### config.mk
export PLATFORM = asap7
export DESIGN_NAME = vga_code_scheduler
export DESIGN_NICKNAME = d
export VERILOG_FILES = /design/src/rtl/vga_code_scheduler.sv
export SDC_FILE = /design/constraint.sdc
export NUM_CORES = 1
export LEC_CHECK = 0
export ABC_CLOCK_PERIOD_IN_PS = 1405
export CAP_MARGIN = 10
export CORE_MARGIN = 1.5
export CORE_UTILIZATION = 35
export CORNER = WC
export CTS_BUF_LIST = BUFx2_ASAP7_75t_R BUFx4_ASAP7_75t_R BUFx8_ASAP7_75t_R
export DETAILED_ROUTE_END_ITERATION = 16
export DONT_BUFFER_PORTS = 1
export PLACE_DENSITY_LB_ADDON = 0.12
export RECOVER_POWER = 25
export SYNTH_ARGS = -nofsm -noshare
export SYNTH_HDL_FRONTEND = slang
export SYNTH_SLANG_ARGS = --single-unit
### constraint.sdc
# times in ps, capacitances in fF
create_clock -name clk -period 1405 [get_ports clk]
set_clock_uncertainty 20 [all_clocks]
set_input_delay 281 -clock clk [delete_from_list [all_inputs] [get_ports clk]]
set_output_delay 281 -clock clk [all_outputs]
set_load 1 [all_outputs]
### src/rtl/vga_code_scheduler.sv
// vga_code_scheduler
// Round-robin arbiter that shares the 24-bit colour-code input of the VGA
// output stage among N_REQ requesters. A free-running frame counter, reset
// together with the VGA stage, marks the frame boundary where the VGA stage
// latches the code. The winner receives a done pulse once its code has been
// latched. Optionally, a committed code is held for HOLD_FRAMES more frames.
module vga_code_scheduler #(
    parameter int N_REQ       = 2,
    parameter int H_TOTAL     = 1040,
    parameter int V_TOTAL     = 666,
    parameter int HOLD_FRAMES = 0,
    localparam int ID_W       = (N_REQ > 1) ? $clog2(N_REQ) : 1
) (
    input  logic                  clk,
    input  logic                  rst_n,
    input  logic [N_REQ-1:0]      req_valid,
    input  logic [24*N_REQ-1:0]   req_code,
    output logic [N_REQ-1:0]      req_ready,
    output logic [N_REQ-1:0]      done,
    output logic [23:0]           code,
    output logic [ID_W-1:0]       grant_id,
    output logic                  busy,
    output logic                  frame_tick
);

    localparam int FRAME_LEN = H_TOTAL * V_TOTAL;
    localparam int FCNT_W    = (FRAME_LEN > 1) ? $clog2(FRAME_LEN) : 1;
    localparam logic [FCNT_W-1:0] FCNT_LAST = FCNT_W'(FRAME_LEN - 1);
    localparam int HCNT_W    = (HOLD_FRAMES > 0) ? $clog2(HOLD_FRAMES + 1) : 1;
    localparam logic [HCNT_W-1:0] HCNT_LOAD = HCNT_W'(HOLD_FRAMES);
    localparam logic [HCNT_W-1:0] HCNT_ONE  = HCNT_W'(1);
    localparam logic [ID_W-1:0]   ID_LAST   = ID_W'(N_REQ - 1);

    typedef enum logic [1:0] {
        ST_IDLE = 2'd0,
        ST_WAIT = 2'd1,
        ST_HOLD = 2'd2
    } state_t;

    state_t                state_r;
    state_t                state_next_s;
    logic [FCNT_W-1:0]     fcnt_r;
    logic [FCNT_W-1:0]     fcnt_next_s;
    logic                  frame_tick_r;
    logic [HCNT_W-1:0]     hcnt_r;
    logic [ID_W-1:0]       rr_ptr_r;
    logic [ID_W-1:0]       rr_ptr_next_s;
    logic [ID_W-1:0]       grant_id_r;
    logic [23:0]           code_r;
    logic [N_REQ-1:0]      done_r;
    logic                  busy_r;

    logic                  win_found_s;
    logic [ID_W-1:0]       win_idx_s;
    logic [23:0]           win_code_s;
    logic                  grant_open_s;
    logic                  handshake_s;
    logic [N_REQ-1:0]      ready_s;
    logic [N_REQ-1:0]      done_set_s;
    logic                  hold_last_s;

    // Next value of the frame counter, wrapping at the end of the frame.
    always_comb begin
        if (fcnt_r == FCNT_LAST) begin
            fcnt_next_s = '0;
        end else begin
            fcnt_next_s = fcnt_r + FCNT_W'(1);
        end
    end

    // Frame counter and its registered last-cycle flag, in lock-step with the VGA stage.
    always_ff @(posedge clk or negedge rst_n) begin
        if (!rst_n) begin
            fcnt_r       <= '0;
            frame_tick_r <= (FCNT_LAST == '0);
        end else begin
            fcnt_r       <= fcnt_next_s;
            frame_tick_r <= (fcnt_next_s == FCNT_LAST);
        end
    end

    // Round-robin search: first valid requester at or above rr_ptr, then wrap to the bottom.
    always_comb begin
        win_found_s = 1'b0;
        win_idx_s   = '0;
        for (int i = 0; i < N_REQ; i++) begin
            if (!win_found_s && req_valid[i] && (ID_W'(i) >= rr_ptr_r)) begin
                win_found_s = 1'b1;
                win_idx_s   = ID_W'(i);
            end else begin
                win_found_s = win_found_s;
            end
        end
        for (int i = 0; i < N_REQ; i++) begin
            if (!win_found_s && req_valid[i] && (ID_W'(i) < rr_ptr_r)) begin
                win_found_s = 1'b1;
                win_idx_s   = ID_W'(i);
            end else begin
                win_found_s = win_found_s;
            end
        end
    end

    // Code multiplexer for the current winner and the pointer value that follows it.
    always_comb begin
        win_code_s = 24'h000000;
        for (int i = 0; i < N_REQ; i++) begin
            if (ID_W'(i) == win_idx_s) begin
                win_code_s = req_code[24*i +: 24];
            end else begin
                win_code_s = win_code_s;
            end
        end
        if (win_idx_s == ID_LAST) begin
            rr_ptr_next_s = '0;
        end else begin
            rr_ptr_next_s = win_idx_s + ID_W'(1);
        end
    end

    // State register.
    always_ff @(posedge clk or negedge rst_n) begin
        if (!rst_n) begin
            state_r <= ST_IDLE;
        end else begin
            state_r <= state_next_s;
        end
    end

    // Next-state logic: grant, wait for the VGA latch edge, then optionally hold.
    always_comb begin
        state_next_s = state_r;
        case (state_r)
            ST_IDLE: begin
                if (handshake_s) begin
                    state_next_s = ST_WAIT;
                end else begin
                    state_next_s = ST_IDLE;
                end
            end
            ST_WAIT: begin
                if (frame_tick_r) begin
                    state_next_s = (HOLD_FRAMES == 0) ? ST_IDLE : ST_HOLD;
                end else begin
                    state_next_s = ST_WAIT;
                end
            end
            ST_HOLD: begin
                if (hold_last_s) begin
                    state_next_s = handshake_s ? ST_WAIT : ST_IDLE;
                end else begin
                    state_next_s = ST_HOLD;
                end
            end
            default: begin
                state_next_s = ST_IDLE;
            end
        endcase
    end

    // Output decode: the grant window, one-hot ready, handshake and done request.
    always_comb begin
        hold_last_s  = (state_r == ST_HOLD) && frame_tick_r && (hcnt_r == HCNT_ONE);
        // The final hold-frame tick may grant: the new code changes on the same
        // edge the VGA stage latches the old one, so it commits one frame later.
        grant_open_s = (state_r == ST_IDLE) || hold_last_s;
        handshake_s  = grant_open_s && win_found_s;
        ready_s      = '0;
        done_set_s   = '0;
        for (int i = 0; i < N_REQ; i++) begin
            if (handshake_s && (ID_W'(i) == win_idx_s)) begin
                ready_s[i] = 1'b1;
            end else begin
                ready_s[i] = 1'b0;
            end
            if ((state_r == ST_WAIT) && frame_tick_r && (ID_W'(i) == grant_id_r)) begin
                done_set_s[i] = 1'b1;
            end else begin
                done_set_s[i] = 1'b0;
            end
        end
    end

    // Captured code, winner id and round-robin pointer; updated only on a handshake.
    always_ff @(posedge clk or negedge rst_n) begin
        if (!rst_n) begin
            code_r     <= 24'h000000;
            grant_id_r <= '0;
            rr_ptr_r   <= '0;
        end else if (handshake_s) begin
            code_r     <= win_code_s;
            grant_id_r <= win_idx_s;
            rr_ptr_r   <= rr_ptr_next_s;
        end else begin
            code_r     <= code_r;
            grant_id_r <= grant_id_r;
            rr_ptr_r   <= rr_ptr_r;
        end
    end

    // Hold-frame counter: loaded when a code commits, counted down on each frame tick.
    always_ff @(posedge clk or negedge rst_n) begin
        if (!rst_n) begin
            hcnt_r <= '0;
        end else if ((state_r == ST_WAIT) && frame_tick_r) begin
            hcnt_r <= HCNT_LOAD;
        end else if ((state_r == ST_HOLD) && frame_tick_r && (hcnt_r != '0)) begin
            hcnt_r <= hcnt_r - HCNT_W'(1);
        end else begin
            hcnt_r <= hcnt_r;
        end
    end

    // Registered done pulse and busy flag.
    always_ff @(posedge clk or negedge rst_n) begin
        if (!rst_n) begin
            done_r <= '0;
            busy_r <= 1'b0;
        end else begin
            done_r <= done_set_s;
            busy_r <= (state_next_s != ST_IDLE);
        end
    end

    assign req_ready  = rst_n ? ready_s : '0;
    assign done       = done_r;
    assign code       = code_r;
    assign grant_id   = grant_id_r;
    assign busy       = busy_r;
    assign frame_tick = frame_tick_r;

endmodule

==> flow_summary.ini, run 1 <==
[outcome]
status = finished, final reports clean

[global_routing]
grt_max_degree = 56
grt_pass1_wl_mm = 1.09
grt.overflow.total = 0
grt_pass1_vias = 2008
grt_usage_pct = 4.85

[clock_tree]
clk_latency_ps = 87
post_cts_resized = 0
cts_buffer_depth = 2
hold_buffers = 0
cts_max_level = 2
cts_tree = built
cts_inserted_buffers = 5
clk_pin_slew_ps = 66
cts_setup_buffers = 0
clock-root-buffer = BUFx2
cts_sinks = 53

[layout]
num-nets-final = 322
postLayoutCoreUtil_pct = 40.1
antennaDiodeCount = 0
syn_to_final_growth_pct = 11.5
layout-drive-gt1-share_pct = 26.3
fin_area_um2 = 40.7

[logic_synthesis]
synth_seq_cells = 53
synthArstFlopShare_pct = 100
ys.flop_type = DFFASRHQNx1
yosys_warnings = 1
synthDistinctLibCells = 31
synth_area_um2 = 36.5
synth_top_area_share_pct = 55.0
avgSynthCellArea_um2 = 0.167
yosysSeqAreaShare_pct = 55.0
synth_top_cell_by_area = DFFASRHQNx1
syn_inst = 219
netlist_top_cells_area = DFFASRHQNx1 55%, AO222x2 12%, INVx1 5.8%

[routing]
avgRoutedWirePerCell_um = 2.08
top_layer_used = M5
drtAntennaViolNets = 0
dr.pass1.iters = 4
m4WireLength_um = 75
drc = 0
num_vias = 2270
m3_length_um = 284
drt-initial-drc-count = 61
drt-m2-wl_um = 288
vias_per_cell = 6.60
finalWirelength_um = 715

[setup_path]
r2r_end = frame_tick
r2r_slack_ps = 793
critPathKind = primary input to output port
critical_path_buf_inv_count = 1
cp-startpoint = req_valid[1]
crit_required_ps = 1104
end_kind = output port
cp_max_fo = 3
timing.rr.start = fcnt_r[0]
critical-path-max-stage-delay_ps = 43
path_delay_family = simple AND/OR/NAND/NOR gates
critical_path_arrival_ps = 403
path_cells = INVx1 > AO21x1 > NOR3x1 > AND2x2
crit_path_start_kind = primary input
reg2reg_depth = 6
critical_path.slowest_cell = AO21x1

[placed_design]
gp_congestion = 0.503
place_hpwl_um = 535
portBuffers = 0
place_area_um2 = 40.2

[sta]
relSlewSlack_pct = 17.2
fmax_mhz = 1420
finalCriticalPeriod_ps = 704
fin_crit_sh_pct = 50.1
tns_ps = 0
final-setup-viol-count = 0
finalHoldViolations = 0
final_max_slew_viol_count = 0
holdWs_ps = 61.9
rsz0062_at_grt = false
worstMarginPinSlew_ps = 265

[die]
io-pin-count = 83
start_util_pct = 36.0
die_w_um = 13.2
die-area_um2 = 175
coreArea_um2 = 101
die_y_um = 13.2
rows = 37

[power_and_ir_drop]
power.leakage_nw = 343
max-vdd-ir-drop_mv = 0.593
power_density_nw_per_um2 = 1610

[min_path]
holdPathEnd = hcnt_r
hp-start = hcnt_r
min_path_cells = 1
hp-class = flop to flop

[run]
cap_violations = 0
kinds of logic after synthesis:
group / synth area share (%)
buf+inv: 7.99
flops: 55.0
simple gates: 14.0
compound gates: 16.7
xor+xnor: 6.15
other cells: 0.120
metrics by stage:
stage                     setup WS [ps]  cells  total power, W
after floorplan                     626    271       0.0000511
after global placement              700    337       0.0000532
after detailed placement            700    337       0.0000531
after CTS                           699    344       0.0000664
after global routing                692    344       0.0000685
final                               701    344       0.0000655
flip-flops by register name (all words and copies together) (netlist names), 2 cells and up:
name     count
fcnt_r      20
done         2
code        24
state_r      2
cells in the final DEF (no fill, tap or decap):
cell / count
AND2x2: 9
AND3x1: 4
AND4x1: 3
AND4x2: 1
AND5x1: 1
AO21x1: 3
AO222x2: 24
AO32x1: 1
AOI211x1: 1
AOI21x1: 3
BUFx2: 6
DFFASRHQNx1: 53
INVx1: 48
INVx2: 1
INVx3: 1
NAND2x1: 2
NOR2x1: 5
NOR3x1: 2
OA211x2: 2
OA21x2: 4
OAI21x1: 3
OR2x2: 5
OR2x4: 1
OR3x1: 11
OR4x1: 5
OR4x2: 2
OR5x1: 1
OR5x2: 1
TIEHIx1: 53
XNOR2x2: 7
XOR2x2: 7
layout make-up:
type                    instances  area (µm²)
clock buffers                   5       0.365
inverters                      48        2.10
multi-input cells             108        13.5
flip-flops and latches         53        20.1
well taps                      74        2.16
repair buffers                  1      0.0729
tie cells                      53        2.32
fillers                       514        60.7
clock inverters                 2       0.131
synthesized netlist by cell type, types with 2 or more instances:
library cell / number
AND2x2: 9
OA211x2: 2
OR4x2: 2
AND4x1: 3
BUFx6f: 2
OA21x2: 4
DFFASRHQNx1: 53
NOR3x1: 2
OR3x1: 11
XOR2x2: 7
BUFx2: 6
XNOR2x2: 7
AO222x2: 24
AO21x1: 3
NOR2x1: 5
AND3x1: 4
OAI21x1: 3
AOI21x1: 3
OR2x2: 5
NAND2x1: 2
OR4x1: 5
INVx1: 48
where the power goes:
part	internal, W	switching, W
Sequential	0.0000342	0.00000185
Combinational	0.00000773	0.00000792
Clock	0.00000330	0.0000102
worst max path at each step:
| stage | to | slack (ps) | cells after the start |
|---|---|---|---|
| after floorplan | req_ready[1] | 626 | 5 |
| after global placement | req_ready[1] | 700 | 4 |
| after detailed placement | req_ready[1] | 700 | 4 |
| after CTS | req_ready[1] | 699 | 4 |
| after global routing | req_ready[1] | 692 | 4 |
| final | req_ready[1] | 701 | 4 |
worst register-to-register path, stage by stage, from the launching register on:
cell         delay [ps]
DFFASRHQNx1         134
OR5x1               112
OR3x1                93
OR3x1                66
XNOR2x2              50
AND5x1               60
AND4x2               53
per-layer routing:
metal	vias to the layer above	global-route usage (%)
M5	0	2.81
M4	57	2.37
M1	812	-
M2	1267	11.2
M6	0	0
M3	134	7.85
M7	-	0
Note: power is estimated with default switching activity, not from simulation.
==> run 2, diff against run 1 <==
--- a/config.mk
+++ b/config.mk
@@ -5,7 +5,7 @@
 export SDC_FILE = /design/constraint.sdc
 export NUM_CORES = 1
 export LEC_CHECK = 0
-export ABC_CLOCK_PERIOD_IN_PS = 1405
+export ABC_CLOCK_PERIOD_IN_PS = 565
 export CAP_MARGIN = 10
 export CORE_MARGIN = 1.5
 export CORE_UTILIZATION = 35
==> constraint.sdc (replaced) <==
# times in ps, capacitances in fF
create_clock -name clk -period 565 [get_ports clk]
set_clock_uncertainty 20 [all_clocks]
set_input_delay 113 -clock clk [delete_from_list [all_inputs] [get_ports clk]]
set_output_delay 113 -clock clk [all_outputs]
set_load 1 [all_outputs]
==> run 2 against run 1 <==
Critical path depth rose by 2; core utilization rose by 3.9 points; critical endpoint is now frame_tick; count of clock-buffer cells in the layout rose by 2; the flow now finishes with violations (slew limit).
==> flow_summary.ini, run 2 (synthesis results as in run 1) <==
[placed_design]
place_hpwl_um = 557
place_inst = 351
portBuffers = 0
gp_congestion = 0.506

[setup_path]
timing.rr.start = fcnt_r[4]
critical_path_arrival_ps = 592
r2r_slack_ps = 13
critPathKind = flop to flop
end_kind = flop
cp-startpoint = fcnt_r[4]
reg2reg_depth = 6
crit_required_ps = 605
cp_max_fo = 4
r2r_end = frame_tick
crit_path_start_kind = flop

[power_and_ir_drop]
max-vdd-ir-drop_mv = 1.92
power_density_nw_per_um2 = 4050
power.leakage_nw = 409
p_sw_share_pct = 30.0
comb_power_share_pct = 28.5
p_switching_w = 0.0000541
p_clk_share_pct = 21.6
intPower_w = 0.000126
p_seq_share_pct = 49.8

[routing]
m4WireLength_um = 88
m3_length_um = 310
num_vias = 2519
drt-initial-drc-count = 64
drt-m2-wl_um = 301
vias_per_cell = 6.36
finalWirelength_um = 760
drtAntennaViolNets = 0
drc = 0
avgRoutedWirePerCell_um = 1.92
dr.pass1.iters = 3

[layout]
layout-drive-gt1-share_pct = 38.2
final_common_cell = BUFx2
fin_cells = 396
syn_to_final_growth_pct = 22.2
layout_common_cells = 57 x BUFx2, 53 x DFFASRHQNx1, 53 x TIEHIx1, 48 x INVx1, 24 x AO222x2
antennaDiodeCount = 0
num-nets-final = 373
largest_reg_flops = 24

[min_path]
holdPathEnd = code[6]
hp-class = primary input to flop
hp-start = req_code[30]
min_path_cells = 1

[die]
die_w_um = 13.2
die-area_um2 = 175
io-pin-count = 83
coreArea_um2 = 101
rows = 37
die_y_um = 13.2
start_util_pct = 36.0

[clock_tree]
cts_setup_buffers = 0
clk_latency_ps = 86
cts_buffer_depth = 2
cts_inserted_buffers = 5
cts_sinks = 53
cts_max_level = 2
clock-root-buffer = BUFx2
clk_pin_slew_ps = 64
cts_tree = built

[outcome]
status = complete, but fails checks
violations = slew limit

[sta]
final_max_slew_viol_count = 54
finalCriticalPeriod_ps = 552
holdWs_ps = 11.5
fin_crit_sh_pct = 97.7
rsz0062_at_grt = false
fmax_mhz = 1810
worstMarginPinSlew_ps = 347
relSlewSlack_pct = -8.50
final-setup-viol-count = 0
finalHoldViolations = 0

[global_routing]
grt.overflow.total = 0
grt_pass1_vias = 2124
grt_pass1_wl_mm = 1.15
grt_usage_pct = 5.13
grt_max_degree = 54

[run]
cap_violations = 0
-- run 2: how the worst max path moves through the flow --
stage / to / slack (ps) / depth (start not counted)
after floorplan: frame_tick / -8 / 7
after global placement: frame_tick / 23 / 6
after detailed placement: frame_tick / 20 / 6
after CTS: frame_tick / 13 / 6
after global routing: frame_tick / 2 / 6
final: frame_tick / 13 / 6
-- run 2: final cells by class --
cell class              instances  area [µm²]
tie cells                      53        2.32
flip-flops and latches         53        20.1
clock buffers                   7       0.612
multi-input cells             108        13.5
well taps                      74        2.16
inverters                      48        2.10
repair buffers                 52        3.81
clock inverters                 1      0.0729
fillers                       494        56.8
-- run 2: per-layer routing --
metal | vias up | GRT usage, % | part of all wire, %
M1 | 915 | - | -
M2 | 1381 | 12.2 | 40
M3 | 169 | 8.46 | 41
M4 | 54 | 2.20 | 12
M5 | 0 | 2.69 | 7.9
M6 | 0 | 0 | 0
M7 | - | 0 | 0
-- run 2: power groups by stage --
stage          logic [W]  clock network (W)  registers (W)
3_3_place_gp   0.0000397                  0      0.0000921
2_1_floorplan  0.0000349                  0      0.0000916
5_1_grt        0.0000548          0.0000436      0.0000909
6_report       0.0000515          0.0000390      0.0000900
3_5_place_dp   0.0000396                  0      0.0000922
4_1_cts        0.0000419          0.0000413      0.0000900
-- run 2: what timing repair did --
item                                    in CTS  in global routing
hold buffers                                 1                 36
endpoints found under the setup margin       0                  0
endpoints found under the hold margin       53                 36
-- run 2: critical path: stages, from the launching register on --
cell and delay [ps]:
DFFASRHQNx1 106, OR5x1 93, OR4x1 78, OR4x1 77, XNOR2x2 52, AND5x1 54, AND4x2 48
-- run 2: per-stage QoR --
stage                     utilization [%]  TNS (ps)  worst slack (ps)  cell area (µm²)  power, W
after detailed placement             40.7         0              19.9             41.2  0.000132
final                                44.0         0              12.8             44.6  0.000181
after floorplan                         -     -8.22             -8.22             38.8  0.000127
after global placement               40.7         0              23.3             41.2  0.000132
after CTS                            41.5         0              12.8             42.1  0.000173
after global routing                 44.0         0              1.59             44.6  0.000189
==> run 3, diff against run 2 <==
--- a/config.mk
+++ b/config.mk
@@ -13,6 +13,7 @@
 export CTS_BUF_LIST = BUFx2_ASAP7_75t_R BUFx4_ASAP7_75t_R BUFx8_ASAP7_75t_R
 export DETAILED_ROUTE_END_ITERATION = 16
 export DONT_BUFFER_PORTS = 1
+export GPL_TIMING_DRIVEN = 0
 export PLACE_DENSITY_LB_ADDON = 0.12
 export RECOVER_POWER = 25
 export SYNTH_ARGS = -nofsm -noshare
==> run 3 against run 2 <==
The run still ends with slew limit unresolved; wire length rose by 5.9%; largest power group unchanged; critical endpoint unchanged; flip-flop and latch count did not move; sequential share of layout area fell by 1.8 points; count of clock-buffer cells in the layout did not move.
==> flow_summary.ini, run 3 (synthesis results as in run 1) <==
[power_and_ir_drop]
p_seq_share_pct = 48.4
power.leakage_nw = 447
power_density_nw_per_um2 = 3990
p_clk_share_pct = 21.4
comb_power_share_pct = 30.2
p_sw_share_pct = 30.0
p_switching_w = 0.0000557
intPower_w = 0.000130
max-vdd-ir-drop_mv = 1.73

[layout]
layout_common_cells = 74 x BUFx2, 53 x DFFASRHQNx1, 53 x TIEHIx1, 48 x INVx1, 24 x AO222x2
nFillCells = 565
final_common_cell = BUFx2
postLayoutCoreUtil_pct = 45.9
num-nets-final = 392
antennaDiodeCount = 0
syn_to_final_growth_pct = 27.4
layout-drive-gt1-share_pct = 42.5
largest_reg_flops = 24

[routing]
drtAntennaViolNets = 0
dr.pass1.iters = 2
finalWirelength_um = 805
num_vias = 2623
drc = 0
avgRoutedWirePerCell_um = 1.94
vias_per_cell = 6.32
drt-initial-drc-count = 78

[global_routing]
grt_pass1_vias = 2193
grt_usage_pct = 5.39
grt_pass1_wl_mm = 1.20
grt_max_degree = 54
grt.overflow.total = 0

[setup_path]
end_kind = flop
path_delay_family = simple AND/OR/NAND/NOR gates
critPathKind = flop to flop
critical_path_buf_inv_count = 3
critical_path.slowest_cell = DFFASRHQNx1
path_cells = OR5x1 > BUFx6f > OR4x1 > OR4x1 > BUFx2 > OA211x2 > BUFx6f > AND4x1 > AND4x2
crit_required_ps = 631
cp_max_fo = 6
crit_path_start_kind = flop
critical-path-max-stage-delay_ps = 107
critical_path_arrival_ps = 627

[min_path]
hp-class = primary input to flop

[sta]
relSlewSlack_pct = -9.96
fmax_mhz = 1780
rsz0062_at_grt = true
finalHoldViolations = 0
finalCriticalPeriod_ps = 562
holdWs_ps = 12.8
final_max_slew_viol_count = 54
worstMarginPinSlew_ps = 352
fin_crit_sh_pct = 99.4
final-setup-viol-count = 0

[placed_design]
portBuffers = 0
place_hpwl_um = 578
gp_congestion = 0.498

[clock_tree]
cts_max_level = 2
clock-root-buffer = BUFx2
cts_inserted_buffers = 5
cts_tree = built
cts_buffer_depth = 2
cts_sinks = 53
clk_latency_ps = 87
clk_pin_slew_ps = 66

[die]
coreArea_um2 = 101
die-area_um2 = 175
io-pin-count = 83
rows = 37
start_util_pct = 36.0
die_w_um = 13.2
die_y_um = 13.2

[run]
cap_violations = 0

[outcome]
violations = slew limit
status = complete, but fails checks
## run 3: power groups by stage
stage,Clock [W],Combinational (W),Sequential [W]
global route,0.0000438,0.0000599,0.0000907
CTS,0.0000416,0.0000424,0.0000899
finish,0.0000398,0.0000562,0.0000898
detailed placement,0,0.0000399,0.0000921
global placement,0,0.0000397,0.0000920
floorplan,0,0.0000349,0.0000916
## run 3: per-stage QoR
stage	setup slack, ps	area, µm²	instances	setup TNS [ps]	power [W]
6_report	3.46	46.5	415	0	0.000186
5_1_grt	-9.57	46.5	415	-9.57	0.000194
4_1_cts	-2.95	42.8	365	-2.95	0.000174
3_5_place_dp	-35.7	40.9	345	-35.7	0.000132
3_3_place_gp	-35.4	40.9	345	-35.4	0.000132
2_1_floorplan	-8.22	38.8	271	-8.22	0.000127
## run 3: area by class of cell
cell class	count	area [µm²]	area share [%]
sequential	53	20.1	43.2
multi-input combinational	108	13.8	29.6
timing repair buffer	63	4.59	9.87
tie	53	2.32	4.98
tap	74	2.16	4.64
inverter	48	2.10	4.51
buffer	8	0.802	1.72
clock buffer	7	0.612	1.32
clock inverter	1	0.0729	0.157
## run 3: timing repair
item                                   4_1_cts  5_1_grt
setup endpoints to repair                    2        2
pin swaps                                    5        5
hold buffers                                 1       47
cloned                                       0        0
setup buffers                               11        4
endpoints found under the hold margin       53       32
## run 3: metal layers
metal / track usage (%) / wire (µm)
M7: 0 / 0
M6: 0 / 0
M5: 3.08 / 63
M4: 2.37 / 78
M3: 8.89 / 343
M2: 12.5 / 319
## run 3: final timing paths
check                           depth (start not counted)  slack, ps         start    endpoint
min in group asynchronous                               2         93         rst_n        busy
worst max-delay path                                    9          3     fcnt_r[4]  frame_tick
worst min register to register                          1         59        hcnt_r      hcnt_r
worst min-delay path                                    1         13  req_code[13]    code[13]
worst max register to register                          9          3     fcnt_r[4]  frame_tick
max in group asynchronous                               2        349         rst_n   fcnt_r[2]
